$ cat config.mk
export PLATFORM = ihp-sg13g2
export DESIGN_NAME = cmd_host_comm_flat
export DESIGN_NICKNAME = d
export VERILOG_FILES = /design/src/rtl/cmd_host_comm_if.sv /design/src/rtl/cmd_host_comm.sv /design/src/flat_wrapper.sv
export SDC_FILE = /design/constraint.sdc
export NUM_CORES = 1
export LEC_CHECK = 0
export CAP_MARGIN = 20
export CORE_ASPECT_RATIO = 0.8
export CORE_MARGIN = 25
export CORE_UTILIZATION = 35
export CTS_BUF_LIST = sg13g2_buf_16
export DETAILED_ROUTE_END_ITERATION = 10
export DONT_BUFFER_PORTS = 1
export GPL_TIMING_DRIVEN = 0
export PLACE_DENSITY = 0.62
export REMOVE_ABC_BUFFERS = 1
export SLEW_MARGIN = 20
export SYNTH_ARGS = -nofsm -noshare
export SYNTH_HDL_FRONTEND = slang
export SYNTH_SLANG_ARGS = --single-unit
$ cat constraint.sdc
create_clock -name clk -period 1.6 [get_ports clk]
set_input_delay 0.32 -clock clk [delete_from_list [all_inputs] [get_ports clk]]
set_output_delay 0.32 -clock clk [all_outputs]
set_load 0.01 [all_outputs]
$ cat src/rtl/cmd_host_comm_if.sv
`default_nettype none
// ============================================================================
// Module   : cmd_host_comm_if
// Purpose  : Command/response handshake bundle between a host user and
//            cmd_host_comm (the link endpoint).
// Signals  : snd_cmd      - 1-cycle request to transmit cmd
//            cmd[15:0]    - command word, sampled when snd_cmd is accepted
//            busy         - command transmission in progress
//            cmd_sent     - 1-cycle pulse when the low-byte stop bit ends
//            resp[7:0]    - last good response byte
//            resp_rdy     - resp valid, sticky until cleared
//            clr_resp_rdy - clears resp_rdy
// Modports : master - the user of the link; slave - the link endpoint
// Revision : 1.0 - initial release
// ============================================================================
interface cmd_host_comm_if;
  logic        snd_cmd;
  logic [15:0] cmd;
  logic        busy;
  logic        cmd_sent;
  logic [7:0]  resp;
  logic        resp_rdy;
  logic        clr_resp_rdy;

  modport master (
    output snd_cmd, cmd, clr_resp_rdy,
    input  busy, cmd_sent, resp, resp_rdy
  );

  modport slave (
    input  snd_cmd, cmd, clr_resp_rdy,
    output busy, cmd_sent, resp, resp_rdy
  );
endinterface
`default_nettype wire

$ cat src/rtl/cmd_host_comm.sv
`default_nettype none
// ============================================================================
// Module   : cmd_host_comm
// Purpose  : Host-side end of a 2-byte-command / 1-byte-response serial link.
//            Sends a 16-bit command as two 8N1 frames (high byte first) on
//            TX and receives 8-bit response frames on RX. Serializer and
//            deserializer are built in; TX and RX run independently.
// Ports    : clk          - clock
//            rst_n        - asynchronous active-low reset
//            host         - command/response handshake (slave modport)
//            TX           - serial out, idles high
//            RX           - serial in, asynchronous to clk
//            resp_timeout - 1-cycle pulse when no response arrives in time
//                           (present only with RESP_TIMEOUT_EN)
// Config   : `define RESP_TIMEOUT_EN to build the response timeout counter
//            and the resp_timeout port.
// Params   : BAUD_DIV    - clk cycles per bit (>= 4)
//            TIMEOUT_CYC - cycles from cmd_sent to timeout pulse
// Revision : 1.0 - initial release
// ============================================================================
module cmd_host_comm #(
  parameter int BAUD_DIV    = 2604,
  parameter int TIMEOUT_CYC = 1 << 20
) (
  input  logic              clk,
  input  logic              rst_n,
  cmd_host_comm_if.slave    host,
  output logic              TX,
  input  logic              RX
`ifdef RESP_TIMEOUT_EN
  ,
  output logic              resp_timeout
`endif
);

  localparam int            BW         = $clog2(BAUD_DIV);
  localparam logic [BW-1:0] BAUD_LAST  = BW'(BAUD_DIV - 1);
  localparam logic [BW-1:0] HALF_LAST  = BW'(BAUD_DIV / 2 - 1);

  // --------------------------------------------------------------------------
  // TX path
  // --------------------------------------------------------------------------
  typedef enum logic [1:0] {
    TX_IDLE = 2'd0,
    TX_HIGH = 2'd1,
    TX_LOW  = 2'd2
  } tx_state_e;

  tx_state_e     tx_state_q;
  logic [15:0]   cmd_q;
  logic [3:0]    tx_bit_q;
  logic [BW-1:0] tx_cnt_q;
  logic          tx_q;
  logic          busy_q;
  logic          cmd_sent_q;
  logic          tx_accept;
  logic [7:0]    tx_byte;
  logic [3:0]    tx_bit_nxt;

  // Line level for bit position idx of a frame: 0 start, 1..8 data, 9 stop.
  function automatic logic frame_bit(input logic [7:0] b, input logic [3:0] idx);
    logic [3:0] k;
    k = idx - 4'd1;
    if (idx == 4'd0)      return 1'b0;
    else if (idx >= 4'd9) return 1'b1;
    else                  return b[k[2:0]];
  endfunction

  // A request coinciding with the cmd_sent pulse is dropped, not queued.
  assign tx_accept  = (tx_state_q == TX_IDLE) && host.snd_cmd && !cmd_sent_q;
  assign tx_byte    = (tx_state_q == TX_HIGH) ? cmd_q[15:8] : cmd_q[7:0];
  assign tx_bit_nxt = tx_bit_q + 4'd1;

  always_ff @(posedge clk or negedge rst_n) begin
    if (!rst_n) begin
      tx_state_q <= TX_IDLE;
      cmd_q      <= 16'h0000;
      tx_bit_q   <= 4'd0;
      tx_cnt_q   <= '0;
      tx_q       <= 1'b1;
      busy_q     <= 1'b0;
      cmd_sent_q <= 1'b0;
    end else begin
      cmd_sent_q <= 1'b0;
      case (tx_state_q)
        TX_IDLE: begin
          if (tx_accept) begin
            cmd_q      <= host.cmd;
            tx_state_q <= TX_HIGH;
            busy_q     <= 1'b1;
            tx_bit_q   <= 4'd0;
            tx_cnt_q   <= BAUD_LAST;
            tx_q       <= 1'b0;
          end
        end
        TX_HIGH, TX_LOW: begin
          if (tx_cnt_q != '0) begin
            tx_cnt_q <= tx_cnt_q - 1'b1;
          end else begin
            tx_cnt_q <= BAUD_LAST;
            if (tx_bit_q == 4'd9) begin
              tx_bit_q <= 4'd0;
              if (tx_state_q == TX_HIGH) begin
                // Low-byte start bit follows the high-byte stop bit directly.
                tx_state_q <= TX_LOW;
                tx_q       <= 1'b0;
              end else begin
                tx_state_q <= TX_IDLE;
                busy_q     <= 1'b0;
                cmd_sent_q <= 1'b1;
                tx_q       <= 1'b1;
              end
            end else begin
              tx_bit_q <= tx_bit_nxt;
              tx_q     <= frame_bit(tx_byte, tx_bit_nxt);
            end
          end
        end
        default: tx_state_q <= TX_IDLE;
      endcase
    end
  end

  assign TX            = tx_q;
  assign host.busy     = busy_q;
  assign host.cmd_sent = cmd_sent_q;

  // --------------------------------------------------------------------------
  // RX path
  // --------------------------------------------------------------------------
  typedef enum logic [1:0] {
    RX_IDLE  = 2'd0,
    RX_START = 2'd1,
    RX_DATA  = 2'd2,
    RX_STOP  = 2'd3
  } rx_state_e;

  logic          rx_meta_q;
  logic          rx_sync_q;
  logic          rx_prev_q;
  rx_state_e     rx_state_q;
  logic [BW-1:0] rx_cnt_q;
  logic [2:0]    rx_bit_q;
  logic [7:0]    rx_shift_q;
  logic [7:0]    resp_q;
  logic          resp_rdy_q;
  logic          rx_good;

  // Synchronizer and edge-detect history preset to the idle line level so
  // reset release never looks like a start bit.
  always_ff @(posedge clk or negedge rst_n) begin
    if (!rst_n) begin
      rx_meta_q <= 1'b1;
      rx_sync_q <= 1'b1;
      rx_prev_q <= 1'b1;
    end else begin
      rx_meta_q <= RX;
      rx_sync_q <= rx_meta_q;
      rx_prev_q <= rx_sync_q;
    end
  end

  assign rx_good = (rx_state_q == RX_STOP) && (rx_cnt_q == '0) && rx_sync_q;

  // A framing error returns to IDLE; since IDLE needs a 1->0 transition, a
  // line held low is ignored until it has gone high again.
  always_ff @(posedge clk or negedge rst_n) begin
    if (!rst_n) begin
      rx_state_q <= RX_IDLE;
      rx_cnt_q   <= '0;
      rx_bit_q   <= 3'd0;
      rx_shift_q <= 8'h00;
      resp_q     <= 8'h00;
      resp_rdy_q <= 1'b0;
    end else begin
      case (rx_state_q)
        RX_IDLE: begin
          if (rx_prev_q && !rx_sync_q) begin
            rx_state_q <= RX_START;
            rx_cnt_q   <= HALF_LAST;
          end
        end
        RX_START: begin
          if (rx_cnt_q != '0) begin
            rx_cnt_q <= rx_cnt_q - 1'b1;
          end else if (rx_sync_q) begin
            rx_state_q <= RX_IDLE;
          end else begin
            rx_state_q <= RX_DATA;
            rx_cnt_q   <= BAUD_LAST;
            rx_bit_q   <= 3'd0;
          end
        end
        RX_DATA: begin
          if (rx_cnt_q != '0) begin
            rx_cnt_q <= rx_cnt_q - 1'b1;
          end else begin
            rx_cnt_q   <= BAUD_LAST;
            rx_shift_q <= {rx_sync_q, rx_shift_q[7:1]};
            if (rx_bit_q == 3'd7) rx_state_q <= RX_STOP;
            else                  rx_bit_q   <= rx_bit_q + 3'd1;
          end
        end
        RX_STOP: begin
          if (rx_cnt_q != '0) rx_cnt_q   <= rx_cnt_q - 1'b1;
          else                rx_state_q <= RX_IDLE;
        end
        default: rx_state_q <= RX_IDLE;
      endcase

      if (rx_good) resp_q <= rx_shift_q;

      // A fresh byte outranks a clear in the same cycle.
      if (rx_good)                                resp_rdy_q <= 1'b1;
      else if (host.clr_resp_rdy || tx_accept)    resp_rdy_q <= 1'b0;
    end
  end

  assign host.resp     = resp_q;
  assign host.resp_rdy = resp_rdy_q;

  // --------------------------------------------------------------------------
  // Response timeout
  // --------------------------------------------------------------------------
`ifdef RESP_TIMEOUT_EN
  localparam int            TW      = $clog2(TIMEOUT_CYC + 1);
  localparam logic [TW-1:0] TO_LAST = TW'(TIMEOUT_CYC - 1);

  logic [TW-1:0] to_cnt_q;
  logic          to_run_q;
  logic          resp_timeout_q;

  // Counter holds the number of cycles elapsed since cmd_sent, so the pulse
  // lands exactly TIMEOUT_CYC cycles after it.
  always_ff @(posedge clk or negedge rst_n) begin
    if (!rst_n) begin
      to_cnt_q       <= '0;
      to_run_q       <= 1'b0;
      resp_timeout_q <= 1'b0;
    end else begin
      resp_timeout_q <= 1'b0;
      if (cmd_sent_q) begin
        to_run_q <= 1'b1;
        to_cnt_q <= TW'(1);
      end else if (to_run_q) begin
        if (rx_good || tx_accept) begin
          to_run_q <= 1'b0;
        end else if (to_cnt_q == TO_LAST) begin
          to_run_q       <= 1'b0;
          resp_timeout_q <= 1'b1;
        end else begin
          to_cnt_q <= to_cnt_q + 1'b1;
        end
      end
    end
  end

  assign resp_timeout = resp_timeout_q;
`endif

endmodule
`default_nettype wire

$ cat src/flat_wrapper.sv
// flat-port wrapper written by rule: the top's interface ports become plain ports
module cmd_host_comm_flat 
#(
  parameter int BAUD_DIV    = 2604,
  parameter int TIMEOUT_CYC = 1 << 20
)
  (clk, rst_n, TX, RX, host_snd_cmd, host_cmd, host_clr_resp_rdy, host_busy, host_cmd_sent, host_resp, host_resp_rdy);
  cmd_host_comm_if host_i ();
  input  logic clk;
  input  logic rst_n;
  output logic TX;
  input  logic RX;
  input wire logic [$bits(host_i.snd_cmd)-1:0] host_snd_cmd;
  input wire logic [$bits(host_i.cmd)-1:0] host_cmd;
  input wire logic [$bits(host_i.clr_resp_rdy)-1:0] host_clr_resp_rdy;
  output wire logic [$bits(host_i.busy)-1:0] host_busy;
  output wire logic [$bits(host_i.cmd_sent)-1:0] host_cmd_sent;
  output wire logic [$bits(host_i.resp)-1:0] host_resp;
  output wire logic [$bits(host_i.resp_rdy)-1:0] host_resp_rdy;
  assign host_i.snd_cmd = host_snd_cmd;
  assign host_i.cmd = host_cmd;
  assign host_i.clr_resp_rdy = host_clr_resp_rdy;
  assign host_busy = host_i.busy;
  assign host_cmd_sent = host_i.cmd_sent;
  assign host_resp = host_i.resp;
  assign host_resp_rdy = host_i.resp_rdy;
  cmd_host_comm #(.BAUD_DIV(BAUD_DIV), .TIMEOUT_CYC(TIMEOUT_CYC)) u_core (.clk(clk), .rst_n(rst_n), .host(host_i), .TX(TX), .RX(RX));
endmodule
==> key figures, run 1 <==
Global routing
  • Initial antenna violation count: 0
  • First-pass GRT wire length: between 15 and 20 mm
  • Pin count of the biggest net entering global routing: 75
  • GRT Overall Usage: roughly 4.3%
  • GRT overflow: 0
  • Vias in the first global route: 2654

Yosys
  • Synth area leaders: dfrbpq_1 56%, mux2_1 9.3%, o21ai_1 5.8%
  • Post-synth top flop: dfrbpq_1
  • Post-synth top area share: 56.1%
  • Synthesis-stage register bit count: 74
  • Syn Inst Count: 339
  • Avg Cell Area, Syn: 19.1 um2
  • Distinct cells, synth: 29
  • Syn Std Cell Area: 0.00646 mm2
  • Ys Warns: 1
  • Register area share after synthesis: 56.1%
  • Synth area leader: dfrbpq_1
  • Cell with the most instances after synthesis: dfrbpq_1
  • Synth cell count leaders: 74 x dfrbpq_1, 41 x o21ai_1, 33 x mux2_1

Flow run
  • MaxCap Viol Count: 0

STA
  • F_max: around 0.7 GHz
  • Post-route clock period utilization: 90.5%
  • Worst Tran Pin Value: between 0.3 and 0.4 ns
  • Final Slew Violations: 0
  • Clock Skews: 0.00630 ns
  • Relative slew slack: 87.6%
  • Final Critical Period: 1.45 ns
  • Max-fanout violation count: 1
  • Setup TNS: 0 ns
  • RSZ-0062 raised after global routing: no
  • Final hold viol count: 0
  • Final setup fails: 0
  • Worst hold margin: 0.162 ns

Routing
  • Via density per instance: 6.93
  • Vias: 2579
  • Drt first pass iters: 4
  • Detail Route Antenna Nets: 0
  • Avg WL per Cell: 28.9 um
  • Total routed wirelength: 10.8 mm
  • Drt initial violations: 140
  • Final routed DRC violation total: 0

Layout
  • Nets: 389
  • Area grow syn2layout: 13.6%
  • Ratio of cells with drive above 1 in the final layout: under 10%
  • Antenna diodes: 0
  • # fillers: slightly above 1000

Clock tree
  • Worst-Skew Late Latency: 0.21 ns
  • TritonCTS buffer count: 17
  • Clock tree sinks: 74
  • Root Driver: buf_16
  • CTS Buffer Depth: 2
  • Hold-fix buffers, CTS: 0
  • CTS H-tree lvls: 4
  • Clock slew at reported path FFs: 0.02 ns
  • CTS tree: built

Critical path
  • Critical path arrival: 1.54 ns
  • CP Capture Type: register
  • CP Max Fanout: 8
  • Startpoint types: register
  • Path type of the worst setup path: register to register
  • Required time of the worst setup path: 1.69 ns
  • R2R setup slack: 0.15 ns

Placement
  • Placer congestion estimate: slightly below 0.5
  • PortBufs: 0
  • Hpwl dp: 7.69 mm

Floorplanning
  • Tap cells: 0
  • Die H: ~170 um
  • Die area: 0.0346 mm2
  • Core Box Area: approximately 0.018 mm2
  • I/O pin cnt: 33
  • Row cnt: 31
  • Initial core utilization: between 30% and 40%
  • Die width: ~200 um

Outcome
  • Status: finished, violations left
  • Failing checks: max-fanout violations

Pwr
  • Worst vdd rail ir drop: 0.00425 V
  • Pleak: 700 nW
  • Pwr Density: roughly 700 mW/mm2

Hold path
  • Hold crit path type: primary input to register
-- final timing paths --
check	startpoint	to	cells after the start
min in group asynchronous	rst_n	u_core.rx_bit_q[2]$_DFFE_PN0P_	0
worst min-delay path	RX	u_core.rx_meta_q$_DFF_PN1_	1
max in group asynchronous	rst_n	u_core.tx_state_q[1]$_DFFE_PN0P_	0
worst min register to register	u_core.rx_meta_q$_DFF_PN1_	u_core.rx_sync_q$_DFF_PN1_	0
worst max register to register	u_core.rx_cnt_q[1]$_DFFE_PN0P_	u_core.rx_shift_q[2]$_DFFE_PN0P_	7
worst max-delay path	u_core.rx_cnt_q[1]$_DFFE_PN0P_	u_core.rx_shift_q[2]$_DFFE_PN0P_	7
-- where the power goes --
group	switching [mW]	internal (mW)	total [mW]
combinational	0.128	0.105	0.233
sequential	0.0806	2.65	2.73
clock	0.616	1.54	2.16
total	0.824	4.30	5.12
-- worst max-delay path, cell delays in order (launching register included) --
cell,delay (ns)
dfrbpq_1,0.18
or4_1,0.28
nor4_2,0.10
buf_2,0.15
buf_2,0.14
nand4_1,0.16
buf_2,0.17
mux2_1,0.15
-- placed cells by master (no fill, tap or decap) --
cell type	count
nand2b_1	9
a21o_1	7
buf_1	15
nor3_1	12
and3_1	1
nor3_2	1
and2_1	6
mux4_1	4
nor4_1	11
xor2_1	1
buf_16	17
nand3b_1	2
or4_1	5
buf_2	8
a21oi_1	20
or3_1	2
mux2_1	33
xnor2_1	3
nor4_2	2
nor2_1	22
dfrbpq_1	74
o21ai_1	41
a22oi_1	6
or2_1	5
nand2_1	21
nand4_1	4
inv_1	21
nor2b_1	12
nand3_1	7
-- kinds of logic after synthesis --
logic type	count (synthesis)	share of synthesized area [%]
and+or+nand+nor	122	17.4
AOI/OAI and AO/OA	74	10.9
DFF	74	56.1
muxes	37	11.6
buffers and inverters	28	3.03
xor gates and xnor gates	4	0.899
-- cell type report --
| class | count | area (um2) | share of cell area, % |
|---|---|---|---|
| Clock buffer | 17 | 771 | 10.5 |
| Timing Repair Buffer | 23 | 181 | 2.47 |
| Sequential cell | 74 | 3630 | 49.4 |
| Inverter | 15 | 81.6 | 1.11 |
| Multi-Input combinational cell | 237 | 2650 | 36.1 |
| Clock inverter | 6 | 32.7 | 0.445 |
-- state kept, by name, indices dropped and copies added (netlist names) --
signal / flops
u_core.rx_shift_q: 8
u_core.host.resp_rdy: 1
u_core.rx_prev_q: 1
u_core.rx_sync_q: 1
u_core.tx_bit_q: 4
u_core.host.cmd_sent: 1
u_core.cmd_q: 16
u_core.rx_cnt_q: 12
u_core.host.busy: 1
u_core.tx_cnt_q: 12
u_core.rx_meta_q: 1
u_core.tx_state_q: 2
u_core.rx_state_q: 2
u_core.TX: 1
u_core.host.resp: 8
u_core.rx_bit_q: 3
-- metal layers --
layer	track usage [%]	wire [um]	vias to the layer above	part of all wire (%)
Metal1	-	-	1335	-
Metal2	10.5	5180	1170	48
Metal3	7.32	5200	74	48
Metal4	0	373	0	3.5
Metal5	0	0	-	0
-- timing repair --
item | 4_1_cts | 5_1_grt
endpoints found under the setup margin | 14 | 38
gates resized for setup | 1 | 8
setup buffers | 2 | 8
pin swaps | 2 | 3
-- through the flow --
stage               util (%)  setup WS [ns]  cells  instance area, um2  power (mW)
finish                  41.4          0.152    372                7340        5.12
global placement        35.8         -0.392    326                6350        2.95
global route            41.4         0.0207    372                7340        5.28
floorplan                  -        -0.0872    326                6350        2.90
CTS                     41.0        0.00547    364                7260        5.15
detailed placement      36.4         -0.107    339                6440        2.97
Note: power is estimated with default switching activity, not from simulation.
==> inputs of run 2 (changes only) <==
SETUP_SLACK_MARGIN = 0.5   (was unset)
==> run 2 against run 1 <==
The run still ends with max-fanout violations unresolved. Clock skew is essentially flat. Highest routed layer unchanged. Maximum frequency grew 15%. Critical path depth shrank 1. Global-route usage grew 0.32 points. First-iteration DRC count grew 57%. Final area grew 11%. Count of clock-buffer cells in the layout is the same. Utilization grew 4.6 points. Sequential power is essentially flat. Hold slack lost 0.00099 ns.
==> key figures, run 2 (synthesis results as in run 1) <==
Layout
  • Finished Core Util: 46.0% (+4.6 points)
  • # fillers: 990 (-4.4%)
  • Fin area: 0.00816 mm2 (+11%)
  • Antenna diodes: 0 (unchanged)
  • Post-Layout Cell Count: 426 (+15%)
  • Nets: 443 (+14%)
  • Ratio of cells with drive above 1 in the final layout: 20.7% (+13 points)
  • Commonest cells after routing, fill and taps aside: 62 x dfrbpq_1, 50 x buf_1, 41 x o21ai_1, 33 x mux2_1, 20 x inv_1
  • Max reg flops: 16 (unchanged)
  • Biggest register: u_core.cmd_q
  • Area grow syn2layout: 26.2%
  • Most common cell after layout, fill and taps aside: dfrbpq_1
  • Largest regs: u_core.cmd_q x16, u_core.rx_cnt_q x12, u_core.tx_cnt_q x12

Floorplanning
  • Die area: 0.0346 mm2 (unchanged)
  • Row cnt: 31 (unchanged)
  • Core Box Area: 0.0177 mm2 (unchanged)
  • I/O pin cnt: 33 (unchanged)
  • Die H: 172 um (unchanged)
  • Initial core utilization: 36.5% (unchanged)
  • Die width: 202 um (unchanged)
  • Tap cells: 0 (unchanged)

Clock tree
  • CTS H-tree lvls: 4 (unchanged)
  • Clock slew at reported path FFs: 0.02 ns (about the same)
  • Clock tree sinks: 74 (unchanged)
  • CTS tree: built
  • CTS Buffer Depth: 2 (unchanged)
  • Root Driver: buf_16
  • Hold-fix buffers, CTS: 0 (unchanged)
  • Worst-Skew Late Latency: 0.21 ns (about the same)
  • TritonCTS buffer count: 17 (unchanged)

Outcome
  • Status: finished, violations left
  • Failing checks: max-fanout violations

Global routing
  • First-pass GRT wire length: 18.7 mm (+7.9%)
  • GRT overflow: 0 (unchanged)
  • Initial antenna violation count: 0 (unchanged)
  • Pin count of the biggest net entering global routing: 75 (unchanged)
  • Vias in the first global route: 2806 (+5.7%)
  • GRT Overall Usage: 4.67% (+0.32 points)

STA
  • Worst Tran Pin Value: 0.355 ns (+0.0446 ns)
  • RSZ-0062 raised after global routing: yes
  • Max-fanout violation count: 1 (unchanged)
  • Final Slew Violations: 0 (unchanged)
  • Clock Skews: 0.00611 ns (-0.000194 ns)
  • Final hold viol count: 0 (unchanged)
  • Final Critical Period: 1.26 ns (-0.183 ns)
  • Post-route clock period utilization: 79.0% (-11 points)
  • Final setup fails: 0 (unchanged)
  • Relative slew slack: 85.8% (-1.8 points)
  • F_max: 0.791 GHz (+15%)

Routing
  • DR WL Metal3: 5.57 mm (+7.0%)
  • Drt first pass iters: 4 (unchanged)
  • Drt initial violations: 220 (+57%)
  • Avg WL per Cell: 28.8 um (-0.27%)
  • Total routed wirelength: 12.3 mm (+14%)
  • WL Metal2: 5.97 mm (+15%)
  • Routed length on Metal4: 754 um (+100%)
  • Vias: 2910 (+13%)
  • Detail Route Antenna Nets: 0 (unchanged)
  • Final routed DRC violation total: 0 (unchanged)
  • Via density per instance: 6.83 (-1.5%)

Critical path
  • Path type of the worst setup path: register to register
  • Required time of the worst setup path: 1.69 ns (about the same)
  • Startpoint types: register
  • R2R depth: 6 (-1)
  • CP Max Fanout: 8 (unchanged)
  • Critical path arrival: 1.36 ns (-0.18 ns)
  • CP Capture Type: register

Pwr
  • Worst vdd rail ir drop: 0.00569 V (+34%)
  • Pwr Density: 636 mW/mm2 (-8.8%)
  • Pleak: 664 nW (-5.2%)

Flow run
  • MaxCap Viol Count: 0 (unchanged)

Placement
  • Cell Area, Placed: 0.00644 mm2 (unchanged)
  • Dpl cells: 339 (unchanged)
  • Placer congestion estimate: 0.482 (unchanged)
  • PortBufs: 0 (unchanged)
  • Hpwl dp: 7.69 mm (unchanged)

Hold path
  • Hold Crit Depth: 1 (unchanged)
  • Hold crit path type: primary input to register
[run 2: cell types whose count changed in the layout (fill, tap and decap cells not counted), sizes merged]
| cell | delta |
|---|---|
| buf | +54 |
[run 2: report_power, final]
group / switching [mW] / internal (mW)
Combinational: 0.149 / 0.135
Clock: 0.618 / 1.54
Sequential: 0.0800 / 2.66
Total: 0.847 / 4.34
[run 2: final cells by class]
class	instances	area, um2	area share [%]
clock inverters	6	32.7	0.400
repair buffers	77	807	9.90
inverters	15	83.5	1.02
clock buffers	17	771	9.45
multi-input cells	237	2810	34.5
flip-flops and latches	74	3650	44.7
[run 2: final timing paths]
| kind | start | to | slack (ns) |
|---|---|---|---|
| setup / recovery | u_core.rx_cnt_q[8]$_DFFE_PN0P_ | u_core.rx_cnt_q[5]$_DFFE_PN0P_ | 0.34 |
| hold / removal | RX | u_core.rx_meta_q$_DFF_PN1_ | 0.16 |
| setup reg to reg | u_core.rx_cnt_q[8]$_DFFE_PN0P_ | u_core.rx_cnt_q[5]$_DFFE_PN0P_ | 0.34 |
| hold reg to reg | u_core.rx_meta_q$_DFF_PN1_ | u_core.rx_sync_q$_DFF_PN1_ | 0.19 |
| max in group asynchronous | rst_n | u_core.rx_cnt_q[6]$_DFFE_PN0P_ | 1.32 |
| min in group asynchronous | rst_n | u_core.rx_bit_q[0]$_DFFE_PN0P_ | 0.21 |
[run 2: critical path: stages (launching register included)]
cell      delay, ns
dfrbpq_2       0.19
or4_1          0.25
or4_1          0.22
o21ai_1        0.15
buf_4          0.16
nand2b_1       0.08
a21o_1         0.10
[run 2: routing by layer]
layer,part of all wire (%),global-route usage [%]
Metal2,49,11.5
Metal3,45,7.59
Metal4,6.1,0.0519
Metal5,0,0
[run 2: stage by stage]
stage | power [mW] | hold WS (ns) | worst slack [ns] | TNS, ns
finish | 5.19 | 0.161 | 0.335 | 0
global route | 5.34 | 0.142 | 0.274 | 0
CTS | 5.19 | 0.152 | 0.353 | 0
detailed placement | 2.97 | 0.184 | -0.107 | -1.30
global placement | 2.95 | 0.186 | -0.392 | -6.23
floorplan | 2.90 | 0.184 | -0.0872 | -0.726
[run 2: repair_timing]
action	4_1_cts	5_1_grt
gates resized for setup	44	41
setup buffers	38	26
endpoints found under the setup margin	67	60
pin swaps	29	27
==> inputs of run 3 (changes only) <==
PLACE_DENSITY = 0.63   (was 0.62)
clock period = 1.07 ns   (was 1.6 ns; I/O delays follow)
==> run 3 against run 2 <==
The run ends with max-fanout violations, negative setup slack unresolved. First-iteration DRC count down 35%. Sequential cell count unchanged. Maximum frequency down 5.9%. Die area unchanged. Critical path depth up 3. Non-clock buffer count up 26. Critical path type unchanged.
==> key figures, run 3 (synthesis results as in run 1) <==
Hold path
  • Hold Crit Depth: 1 (unchanged)
  • Hold crit path type: primary input to register

Routing
  • WL Metal2: 7.01 mm (+17%)
  • Final routed DRC violation total: 0 (unchanged)
  • Via density per instance: 6.59 (-3.6%)
  • Drt initial violations: 142 (-35%)
  • Total routed wirelength: 12.6 mm (+2.8%)
  • Top Layer Used: Metal5
  • DR WL Metal3: 5.27 mm (-5.4%)
  • Drt first pass iters: 4 (unchanged)
  • Routed length on Metal4: 326 um (-57%)
  • Avg WL per Cell: 28.0 um (-3.1%)
  • Detail Route Antenna Nets: 0 (unchanged)
  • Vias: 2977 (+2.3%)

STA
  • PnR worst setup slack: -0.274 ns (-0.609 ns)
  • Final Slew Violations: 0 (unchanged)
  • F_max: 0.744 GHz (-5.9%)
  • Final setup fails: 48 (+48)
  • Post-route clock period utilization: 126% (+47 points)
  • Final hold viol count: 0 (unchanged)
  • Relative slew slack: 88.5% (+2.6 points)
  • Final Critical Period: 1.34 ns (+0.0792 ns)
  • RSZ-0062 raised after global routing: yes
  • Worst Tran Pin Value: 0.289 ns (-0.0660 ns)
  • Max-fanout violation count: 1 (unchanged)
  • Clock Skews: 0.00828 ns (+0.00217 ns)

Placement
  • Cell Area, Placed: 0.00645 mm2 (+0.11%)
  • Hpwl dp: 7.54 mm (-2.0%)
  • Placer congestion estimate: 0.471 (-2.3%)
  • PortBufs: 0 (unchanged)

Layout
  • Ratio of cells with drive above 1 in the final layout: 25.9% (+5.2 points)
  • Nets: 469 (+5.9%)
  • Area grow syn2layout: 32.3%
  • Antenna diodes: 0 (unchanged)
  • Fin area: 0.00855 mm2 (+4.8%)
  • # fillers: 967 (-2.3%)
  • Commonest cells after routing, fill and taps aside: 60 x buf_1, 52 x dfrbpq_1, 41 x o21ai_1, 33 x mux2_1, 25 x buf_2
  • Largest regs: u_core.cmd_q x16, u_core.rx_cnt_q x12, u_core.tx_cnt_q x12
  • Most common cell after layout, fill and taps aside: buf_1
  • Biggest register: u_core.cmd_q
  • Max reg flops: 16 (unchanged)

Pwr
  • Power Total: 7.78 mW (+50%)
  • Pleak: 649 nW (-2.2%)
  • Pwr Density: 910 mW/mm2 (+43%)
  • Worst vdd rail ir drop: 0.0208 V (+260%)

Critical path
  • Path type of the worst setup path: register to register
  • Startpoint types: register
  • Critical path arrival: 1.44 ns (+0.08 ns)
  • CP Max Fanout: 3 (-5)
  • Required time of the worst setup path: 1.16 ns (-0.53 ns)
  • R2R setup slack: -0.27 ns (-0.61 ns)
  • R2R depth: 9 (+3)
  • CP Capture Type: register

Global routing
  • GRT overflow: 0 (unchanged)
  • GRT Overall Usage: 4.81% (+0.14 points)
  • First-pass GRT wire length: 19.2 mm (+2.4%)
  • Pin count of the biggest net entering global routing: 75 (unchanged)
  • Vias in the first global route: 2913 (+3.8%)
  • Initial antenna violation count: 0 (unchanged)

Clock tree
  • CTS Buffer Depth: 2 (unchanged)
  • CTS H-tree lvls: 4 (unchanged)
  • CTS tree: built
  • Clock tree sinks: 74 (unchanged)
  • Root Driver: buf_16
  • Clock slew at reported path FFs: 0.02 ns (about the same)
  • Worst-Skew Late Latency: 0.21 ns (about the same)
  • TritonCTS buffer count: 17 (unchanged)

Floorplanning
  • I/O pin cnt: 33 (unchanged)
  • Initial core utilization: 36.5% (unchanged)
  • Die H: 172 um (unchanged)
  • Die width: 202 um (unchanged)
  • Die area: 0.0346 mm2 (unchanged)
  • Core Box Area: 0.0177 mm2 (unchanged)
  • Tap cells: 0 (unchanged)
  • Row cnt: 31 (unchanged)

Outcome
  • Status: finished, violations left
  • Failing checks: max-fanout violations, negative setup slack

Flow run
  • MaxCap Viol Count: 0 (unchanged)
==> run 3: per-layer routing <==
layer   vias to the layer above  track usage [%]
Metal2                     1382             12.8
Metal1                     1504                -
Metal5                        -                0
Metal4                        4                0
Metal3                       87             7.19
==> run 3: final cells by class <==
type	count	area, um2	share of cell area, %
inverters	15	88.9	1.04
clock buffers	17	771	9.02
clock inverters	6	32.7	0.382
multi-input cells	237	2830	33.1
repair buffers	103	1160	13.6
flip-flops and latches	74	3670	42.9
==> run 3: worst paths after layout <==
kind                                                start                          endpoint
hold reg to reg                u_core.rx_meta_q$_DFF_PN1_        u_core.rx_sync_q$_DFF_PN1_
max in group asynchronous                           rst_n    u_core.tx_bit_q[2]$_DFFE_PN0P_
hold / removal                                         RX        u_core.rx_meta_q$_DFF_PN1_
setup / recovery           u_core.rx_cnt_q[1]$_DFFE_PN0P_    u_core.rx_cnt_q[5]$_DFFE_PN0P_
setup reg to reg           u_core.rx_cnt_q[1]$_DFFE_PN0P_    u_core.rx_cnt_q[5]$_DFFE_PN0P_
min in group asynchronous                           rst_n  u_core.rx_shift_q[2]$_DFFE_PN0P_
==> run 3: power breakdown <==
part | internal (mW) | switching, mW
Clock | 2.30 | 0.928
Combinational | 0.213 | 0.229
Sequential | 3.98 | 0.127
Total | 6.49 | 1.28
==> run 3: per-stage QoR <==
| step | hold slack (ns) | std cells | setup TNS [ns] | setup slack (ns) | utilization [%] |
|---|---|---|---|---|---|
| global route | 0.0339 | 452 | -12.31 | -0.385 | 48.2 |
| detailed placement | 0.186 | 340 | -26.96 | -0.676 | 36.4 |
| finish | 0.0524 | 452 | -8.52 | -0.274 | 48.2 |
| global placement | 0.185 | 326 | -31.59 | -0.989 | 35.8 |
| floorplan | 0.184 | 326 | -13.75 | -0.617 | - |
| CTS | 0.0365 | 427 | -6.49 | -0.246 | 46.5 |
==> run 3: worst max-delay path: stages, from the launching register on <==
cell      delay, ns
dfrbpq_2       0.18
or4_1          0.21
buf_1          0.08
buf_2          0.07
or4_1          0.19
buf_2          0.10
o21ai_1        0.10
buf_2          0.13
nor4_1         0.05
a21o_1         0.11
==> run 3: what timing repair did <==
action,4_1_cts,5_1_grt
hold buffers,0,0
setup buffers,64,25
resized for setup,95,27
pin swaps,40,26
endpoints found under the setup margin,83,83
